===== src/rtl/uart_pkg.sv =====
`default_nettype none
// ============================================================================
// Module   : uart_pkg
// Summary  : UART state encodings and parity-mode constants shared by TX/RX.
// Revision : 1.0
// ============================================================================
package uart_pkg;

  typedef enum logic [2:0] {
    IDLE     = 3'd0,
    START    = 3'd1,
    DATA     = 3'd2,
    PARITY_S = 3'd3,
    STOP     = 3'd4
  } uart_state_e;

  typedef enum logic [1:0] {
    PAR_NONE = 2'd0,
    PAR_EVEN = 2'd1,
    PAR_ODD  = 2'd2
  } uart_parity_e;

  // Parity bit for a frame given the payload's XOR reduction.
  function automatic logic parity_bit(input uart_parity_e mode, input logic xor_red);
    return (mode == PAR_ODD) ? ~xor_red : xor_red;
  endfunction

endpackage
`default_nettype wire


===== src/rtl/uart_baud_gen.sv =====
`default_nettype none
// ============================================================================
// Module   : uart_baud_gen
// Summary  : Per-bit timer; tick is high once every BAUD_DIV cycles.
// Revision : 1.0
// ============================================================================
module uart_baud_gen #(
  parameter int BAUD_DIV = 434
) (
  input  logic clk,
  input  logic rst,
  input  logic clear,
  output logic tick
);

  localparam int                 c_CNT_W    = $clog2(BAUD_DIV) + 1;
  localparam logic [c_CNT_W-1:0] c_CNT_LAST = c_CNT_W'(BAUD_DIV - 1);

  logic [c_CNT_W-1:0] cnt_q;

  assign tick = (cnt_q == c_CNT_LAST);

  // Wrapping on tick keeps every bit boundary aligned to a zero count.
  always_ff @(posedge clk) begin
    if (rst || clear || tick) begin
      cnt_q <= '0;
    end else begin
      cnt_q <= cnt_q + c_CNT_W'(1);
    end
  end

endmodule
`default_nettype wire


===== src/rtl/uart_xmit.sv =====
`default_nettype none
// ============================================================================
// Module   : uart_xmit
// Summary  : AXI-Stream fed UART transmitter, optional parity.
//            Define UART_XMIT_STOP2_EN for two stop bits.
// Revision : 1.0
// ============================================================================
module uart_xmit
  import uart_pkg::*;
#(
  parameter int    CLK_FREQ  = 50_000_000,
  parameter int    BAUD      = 115200,
  parameter int    DATA_BITS = 8,
  parameter string PARITY    = "even"
) (
  input  logic                 clk,
  input  logic                 rst,
  input  logic [DATA_BITS-1:0] s_axis_tdata,
  input  logic                 s_axis_tvalid,
  output logic                 s_axis_tready,
  output logic                 tx,
  output logic                 tx_busy
);

  localparam int                  BAUD_DIV   = CLK_FREQ / BAUD;
  localparam int                  c_BCNT_W   = $clog2(DATA_BITS) + 1;
  localparam logic [c_BCNT_W-1:0] c_LAST_BIT = c_BCNT_W'(DATA_BITS - 1);
  localparam uart_parity_e        c_PAR_MODE = (PARITY == "none") ? PAR_NONE :
                                               (PARITY == "odd")  ? PAR_ODD  : PAR_EVEN;
`ifdef UART_XMIT_STOP2_EN
  localparam logic                c_STOP_LAST = 1'b1;
`else
  localparam logic                c_STOP_LAST = 1'b0;
`endif

  uart_state_e          state_q;
  logic [DATA_BITS-1:0] shift_q;
  logic [c_BCNT_W-1:0]  bit_cnt_q;
  logic                 parity_q;
  logic                 stop_cnt_q;
  logic                 tready_q;
  logic                 tx_q;
  logic                 busy_q;

  logic                 w_tick;
  logic                 w_clear;
  logic                 w_accept;
  logic                 w_parity;

  assign w_clear  = (state_q == IDLE);
  assign w_accept = tready_q && s_axis_tvalid;
  assign w_parity = parity_bit(c_PAR_MODE, ^s_axis_tdata);

  uart_baud_gen #(
    .BAUD_DIV (BAUD_DIV)
  ) u_baud_gen (
    .clk   (clk),
    .rst   (rst),
    .clear (w_clear),
    .tick  (w_tick)
  );

  always_ff @(posedge clk) begin
    if (rst) begin
      state_q    <= IDLE;
      shift_q    <= '0;
      bit_cnt_q  <= '0;
      parity_q   <= 1'b0;
      stop_cnt_q <= 1'b0;
      tready_q   <= 1'b0;
      tx_q       <= 1'b1;
      busy_q     <= 1'b0;
    end else begin
      case (state_q)
        IDLE: begin
          tx_q <= 1'b1;
          if (w_accept) begin
            shift_q    <= s_axis_tdata;
            parity_q   <= w_parity;
            bit_cnt_q  <= '0;
            stop_cnt_q <= 1'b0;
            tready_q   <= 1'b0;
            busy_q     <= 1'b1;
            tx_q       <= 1'b0;
            state_q    <= START;
          end else begin
            tready_q   <= 1'b1;
          end
        end

        START: begin
          if (w_tick) begin
            tx_q      <= shift_q[0];
            shift_q   <= shift_q >> 1;
            bit_cnt_q <= '0;
            state_q   <= DATA;
          end
        end

        // bit_cnt_q names the data bit currently on the line.
        DATA: begin
          if (w_tick) begin
            if (bit_cnt_q == c_LAST_BIT) begin
              bit_cnt_q <= '0;
              if (c_PAR_MODE == PAR_NONE) begin
                tx_q       <= 1'b1;
                stop_cnt_q <= 1'b0;
                state_q    <= STOP;
              end else begin
                tx_q       <= parity_q;
                state_q    <= PARITY_S;
              end
            end else begin
              tx_q      <= shift_q[0];
              shift_q   <= shift_q >> 1;
              bit_cnt_q <= bit_cnt_q + c_BCNT_W'(1);
            end
          end
        end

        PARITY_S: begin
          if (w_tick) begin
            tx_q       <= 1'b1;
            stop_cnt_q <= 1'b0;
            state_q    <= STOP;
          end
        end

        STOP: begin
          if (w_tick) begin
            if (stop_cnt_q == c_STOP_LAST) begin
              stop_cnt_q <= 1'b0;
              tready_q   <= 1'b1;
              busy_q     <= 1'b0;
              state_q    <= IDLE;
            end else begin
              stop_cnt_q <= 1'b1;
            end
          end
        end

        default: begin
          tx_q     <= 1'b1;
          tready_q <= 1'b0;
          busy_q   <= 1'b0;
          state_q  <= IDLE;
        end
      endcase
    end
  end

  assign s_axis_tready = tready_q;
  assign tx            = tx_q;
  assign tx_busy       = busy_q;

endmodule
`default_nettype wire

===== config.mk =====
export PLATFORM = asap7
export DESIGN_NAME = uart_xmit
export DESIGN_NICKNAME = d
export VERILOG_FILES = /design/src/rtl/uart_pkg.sv /design/src/rtl/uart_baud_gen.sv /design/src/rtl/uart_xmit.sv
export SDC_FILE = /design/constraint.sdc
export NUM_CORES = 1
export LEC_CHECK = 0
export BUFFER_PORTS_ARGS = -buffer_cell BUFx2_ASAP7_75t_R
export CAP_MARGIN = 20
export CORE_MARGIN = 1.5
export CORE_UTILIZATION = 45
export CORNER = WC
export CTS_BUF_LIST = BUFx8_ASAP7_75t_R BUFx16f_ASAP7_75t_R
export DETAILED_ROUTE_END_ITERATION = 8
export PLACE_DENSITY = 0.73
export SLEW_MARGIN = 20
export SYNTH_ARGS = -nofsm -noshare
export SYNTH_HDL_FRONTEND = slang
export SYNTH_SLANG_ARGS = --single-unit

===== constraint.sdc =====
# times in ps, capacitances in fF
create_clock -name clk -period 570 [get_ports clk]
set_clock_uncertainty 15 [all_clocks]
set_input_delay 28.5 -clock clk [delete_from_list [all_inputs] [get_ports clk]]
set_output_delay 28.5 -clock clk [all_outputs]
set_load 2 [all_outputs]

==> reports/qor.yml, run 1 <==
status: "finished, final reports clean"
area_delta_synth_final_pct: 12.0
finalPower_mw: 0.121
tightestPinTransition_ps: 119
async_flop_share: 0
yosys.area.top_type: "DFFHQNx1"
grt_pass1_vias: 1534
regArea_um2: 8.46
fin_util: 0.527
track_usage: 0.0487
wirelength_um: 403
grt_pass1_wl_um: 690
gp_congestion: 0.492
grt_remaining_overflow: 0
p_leak_nw: 305
nets: 202
cts_setup_buffers: 0
vias_per_cell: 6.64
cts.sinks: 29
fin_crit_ps: 461
cp_data_arrival_time_ps: 495
dieHeight_um: 10.3
n_antenna_cell: 0
yosysMostFrequentCell: "DFFHQNx1"
synth_cell_types: 34
vdd_drop_max_mv: 0.935
worst_slack_ps: 109
multi_input_comb_area_um2: 14.2
holdWs_ps: 14.8
dp_hpwl_um: 307
htreeDepth: 2
holdPathStages: 3
synth_common_cells: "29 x DFFHQNx1, 23 x NAND2x1, 13 x INVx1, 13 x OA211x2, 10 x AND3x1"
synth_nets: 189
finalMaxSlewViolations: 0
ys.warnings.count: 1
cts_root_buf: "BUFx8"
fmax_ghz: 2.17
cp_slowest_cell: "DFFHQNx1"
drtIter0Drc: 25
synth-main-ff-cell: "DFFHQNx1"
synth_area_leaders: "DFFHQNx1 35%, NAND2x1 8.4%, OA211x2 6.3%"
die_area_um2: 106
yosysSeqAreaShare: 0.351
worstPathRequired_ps: 603
synth_cells: 178
worst_r2r_path_depth: 5
cts_tree: "done"
placed_area_um2: 25.8
synth_area_um2: 24.1
dp_cells: 235
grt_max_degree: 17
slew_headroom: 0.627
fillers: 257
die_w_um: 10.3
finalCritPeriodShare: 0.809
hold_viol: 0
clockBufferDepth: 2
yosys_register_bits: 29
crit_type: "flop to flop"
fin_cells: 243
io_pins: 14
netlist.area_leader.share: 0.351
clock_latency_ps: 66
num_vias: 1614
cp-start-kind: "flop"
ant_nets: 0
setup_violations: 0
routedWlPerCell_um: 1.66
post-place-ws_ps: 105
cts.reportedPaths.clkPinSlew_ps: 19
crit_chain: "XOR2x1 -> NAND2x2 -> AO21x1 -> AND5x1 -> AO21x2"
slowest_delay_ps: 121
synth_area_per_cell_um2: 0.135
maxCapViolCount: 0
min_path_type: "primary input to flop"
design_area_um2: 27.0
power.density_nw_per_um2: 4500
drive_above_1_share: 0.356
worstPathMaxFanout: 16
rsz0062_at_grt: "false"
io_buffers: 13
end_kind: "flop"
core-area_um2: 51.2
initial_core_util: 0.471
route.detailed.drc: 0
fin_setup_tns_ps: 0
cts_inserted_buffers: 5
rows: 26
dr.pass1.iters: 2
## cell usage in the layout, fill, tap and decap left out, drive strengths merged
master	count
AOI221	7
OA211	13
OR3	6
NAND2	25
INV	14
OR5	2
AO32	1
AOI211	1
XNOR2	7
XOR2	4
OA21	5
AND2	6
OR2	7
AND3	10
OR4	3
AND5	2
AO21	7
NAND3	1
BUF	22
AOI22	1
NOR2	7
AND4	6
AOI21	3
DFFHQN	29
OAI21	2
## area by class of cell
cell class	instances	area share
timing repair buffer	16	0.0432
multi-input combinational	126	0.525
clock inverter	1	0.00162
sequential	29	0.314
inverter	13	0.0211
clock buffer	6	0.0389
tap	52	0.0562
## sequential cells by signal (all words and copies together) (netlist names)
signal	cells
bit_cnt_q	4
tx_busy	1
tx	1
shift_q	8
u_baud_gen.cnt_q	10
state_q	3
parity_q	1
s_axis_tready	1
## metal layers
layer  part of all wire  GRT usage  wire (µm)  vias to the layer above
M6                    0          0          0                        0
M3                 0.52     0.0969        208                       55
M4                0.052     0.0205         21                       15
M5                0.027     0.0169         11                        0
M2                 0.40      0.102        162                      893
M7                    0          0          0                        -
M1                    -          -          -                      651
## path summary, 6_finish.rpt
kind | end | start | slack (ps)
hold reg to reg | shift_q[3] | shift_q[3] | 75
setup / recovery | bit_cnt_q[0] | state_q[0] | 109
setup reg to reg | bit_cnt_q[0] | state_q[0] | 109
hold / removal | shift_q[7] | s_axis_tdata[7] | 15
## critical path, delay by kind of cell (launching register included)
family / cells / cell delay (ps)
xor+xnor: 1 / 59
simple gates: 2 / 135
flops: 1 / 121
compound gates: 2 / 112
## power by group
group / internal, mW / leakage, nW / switching (mW) / total (mW)
clock network: 0.0281 / 20.2 / 0.0166 / 0.0447
logic: 0.0109 / 208 / 0.0109 / 0.0220
registers: 0.0519 / 76.9 / 0.00265 / 0.0546
## logic make-up (layout without fill, tap and decap cells)
kind of cell / after synthesis / after routing / share of synthesized area
simple gates: 75 / 75 / 0.303
buf+inv: 23 / 36 / 0.0605
compound gates: 40 / 40 / 0.212
xor+xnor: 11 / 11 / 0.0738
flops: 29 / 29 / 0.351
## repair_timing
item	4_1_cts	5_1_grt
hold buffers	1	0
resized for setup	0	0
endpoints found under the hold margin	2	0
Note: power is estimated with default switching activity, not from simulation.
==> run 2: changes to the inputs <==
--- a/config.mk
+++ b/config.mk
@@ -5,6 +5,7 @@
 export SDC_FILE = /design/constraint.sdc
 export NUM_CORES = 1
 export LEC_CHECK = 0
+export ABC_AREA = 1
 export BUFFER_PORTS_ARGS = -buffer_cell BUFx2_ASAP7_75t_R
 export CAP_MARGIN = 20
 export CORE_MARGIN = 1.5
@@ -12,7 +13,7 @@
 export CORNER = WC
 export CTS_BUF_LIST = BUFx8_ASAP7_75t_R BUFx16f_ASAP7_75t_R
 export DETAILED_ROUTE_END_ITERATION = 8
-export PLACE_DENSITY = 0.73
+export PLACE_DENSITY = 0.75
 export SLEW_MARGIN = 20
 export SYNTH_ARGS = -nofsm -noshare
 export SYNTH_HDL_FRONTEND = slang
==> constraint.sdc (replaced) <==
# times in ps, capacitances in fF
create_clock -name clk -period 414 [get_ports clk]
set_clock_uncertainty 15 [all_clocks]
set_input_delay 20.7 -clock clk [delete_from_list [all_inputs] [get_ports clk]]
set_output_delay 20.7 -clock clk [all_outputs]
set_load 2 [all_outputs]
==> run 2 against run 1 <==
  * Sequential share of layout area shrank 5.3 points
  * Die area increased by 11%
  * Worst hold slack worse by 6.5 ps
  * Sequential power up 73%
  * Total power grew to 2.7 times the previous value
  * Critical path depth is 2 higher
  * Worst setup slack got worse by 100 ps
  * First-iteration DRC count decreased by 32%
  * Critical path type unchanged
  * Critical endpoint is now bit_cnt_q[2]
==> reports/qor.yml, run 2 <==
status: "finished, final reports clean"
grt_pass1_vias: 1711
multi_input_comb_area_um2: 17.1
fin_cells: 314
grt_pass1_wl_um: 706
io_pins: 14
core-area_um2: 59.2
worst_r2r_path_depth: 7
cp_data_arrival_time_ps: 434
crit_type: "flop to flop"
worstPathRequired_ps: 441
cts_root_buf: "BUFx8"
vdd_drop_max_mv: 2.95
drtIter0Drc: 17
finalCritPeriodShare: 0.982
cts.reportedPaths.clkPinSlew_ps: 21
synth_area_um2: 27.9
async_flop_share: 0
worstPathMaxFanout: 6
largest_reg_flops: 10
placed_area_um2: 30.7
dr.pass1.iters: 2
synth_cell_types: 28
dieHeight_um: 10.9
setup_violations: 0
layout_commonest_cell: "BUFx2"
synth-simple-area-share: 0.355
cp-start-kind: "flop"
nets: 268
power.density_nw_per_um2: 10200
yosysSeqAreaShare: 0.304
regMostFlops: "u_baud_gen.cnt_q"
crit_path_frequent_cell: "NOR2x2"
cp_slowest_cell: "DFFHQNx2"
reg_top3: "u_baud_gen.cnt_q: 10 flops, shift_q: 8 flops, bit_cnt_q: 4 flops"
design_area_um2: 32.6
crit_chain: "NAND3x1 -> NOR2x2 -> NOR2x2 -> BUFx2 -> AND2x2 -> NAND2x1 -> AOI21x1"
htreeDepth: 2
track_usage: 0.0448
holdWs_ps: 8.34
cts_inserted_buffers: 5
area_delta_synth_final_pct: 16.9
route.detailed.drc: 0
rows: 28
end_kind: "flop"
synth_area_leaders: "DFFHQNx1 30%, OAI21x1 8.8%, NOR2x2 6.8%"
fmax_ghz: 2.46
routedWlPerCell_um: 1.28
synth_common_cells: "29 x DFFHQNx1, 27 x INVx1, 21 x OAI21x1"
finalMaxSlewViolations: 0
cts_tree: "done"
tightestPinTransition_ps: 105
fin_crit_ps: 407
synth-compound-area-share: 0.211
netlist.area_leader.share: 0.304
fillers: 319
ys.warnings.count: 1
num_vias: 1727
slowest_delay_ps: 120
grt_max_degree: 17
dp_hpwl_um: 315
grt_remaining_overflow: 0
p_leak_nw: 395
synth_cells: 222
yosys.area.top_type: "DFFHQNx1"
synth_xor_area_frac: 0.0460
synth-main-ff-cell: "DFFHQNx1"
fin_setup_tns_ps: 0
synth_nets: 233
cts.sinks: 29
drive_above_1_share: 0.384
post_synth_fa_ha_maj_area_fraction: 0
die_area_um2: 118
vias_per_cell: 5.50
io_buffers: 13
clock_latency_ps: 66
synth_comb_area_leader: "simple AND/OR/NAND/NOR gates"
rsz0062_at_grt: "true"
n_antenna_cell: 0
regArea_um2: 8.47
min_path_type: "primary input to flop"
ant_nets: 0
fin_util: 0.550
initial_core_util: 0.471
clockBufferDepth: 2
yosys_register_bits: 29
maxCapViolCount: 0
slew_headroom: 0.670
dp_cells: 300
holdPathStages: 3
gp_congestion: 0.478
die_w_um: 10.9
yosysMostFrequentCell: "DFFHQNx1"
wirelength_um: 401
final_cell_mix: "33 x BUFx2, 28 x DFFHQNx1, 27 x INVx1"
hold_viol: 0
synth_area_per_cell_um2: 0.126
[run 2: changes by cell type after synthesis, sizes merged, moves of 7 or more]
cell	change
NOR2	+24
OAI21	+19
AND2	+17
INV	+17
OA211	-13
AOI21	+11
AO21	+7
AOI221	-7
[run 2: cell type report]
cell class,count,area share
clock buffer,7,0.0376
clock inverter,1,0.00179
inverter,30,0.0430
multi-input combinational,156,0.524
sequential,29,0.260
tap,56,0.0502
timing repair buffer,35,0.0828
[run 2: power by group]
part | switching [mW] | internal (mW) | leakage, nW
clock network | 0.0236 | 0.0451 | 23.8
registers | 0.00834 | 0.0862 | 77.1
logic | 0.0908 | 0.0768 | 294
[run 2: routing by layer]
layer	wire length, µm	GRT usage	up-vias
M1	-	-	771
M2	169	0.0985	901
M3	192	0.0847	41
M4	25	0.0166	14
M5	14	0.0185	0
M6	0	0	0
M7	0	0	-
[run 2: cells by family after synthesis]
| logic type | after synthesis |
|---|---|
| AND/OR/NAND/NOR | 94 |
| buffers and inverters | 37 |
| flip-flops | 29 |
| AO/OA/AOI/OAI | 54 |
| XOR/XNOR | 8 |
[run 2: critical path: cells and delay by family, from the launching register on]
family          cells  cell delay, ps
simple gates        5             186
flops               1             120
buf+inv             1              42
compound gates      1              19
[run 2: timing repair]
item / CTS / global route
pin swaps: 0 / 1
endpoints found under the setup margin: 2 / 20
endpoints found under the hold margin: 8 / 0
setup buffers: 1 / 4
hold buffers: 1 / 0
gates resized for setup: 1 / 1
[run 2: per-stage QoR]
step                total power [mW]  setup slack, ps
floorplan                      0.245             2.10
global route                   0.344            -8.28
finish                         0.331             7.37
global placement               0.254            -1.03
detailed placement             0.255            -1.44
CTS                            0.324             3.53
[run 2: final timing paths]
check                      startpoint                   to  slack, ps
hold reg to reg   u_baud_gen.cnt_q[8]  u_baud_gen.cnt_q[8]         72
hold / removal                    rst         bit_cnt_q[1]          8
setup / recovery           state_q[0]         bit_cnt_q[2]          7
setup reg to reg           state_q[0]         bit_cnt_q[2]          7
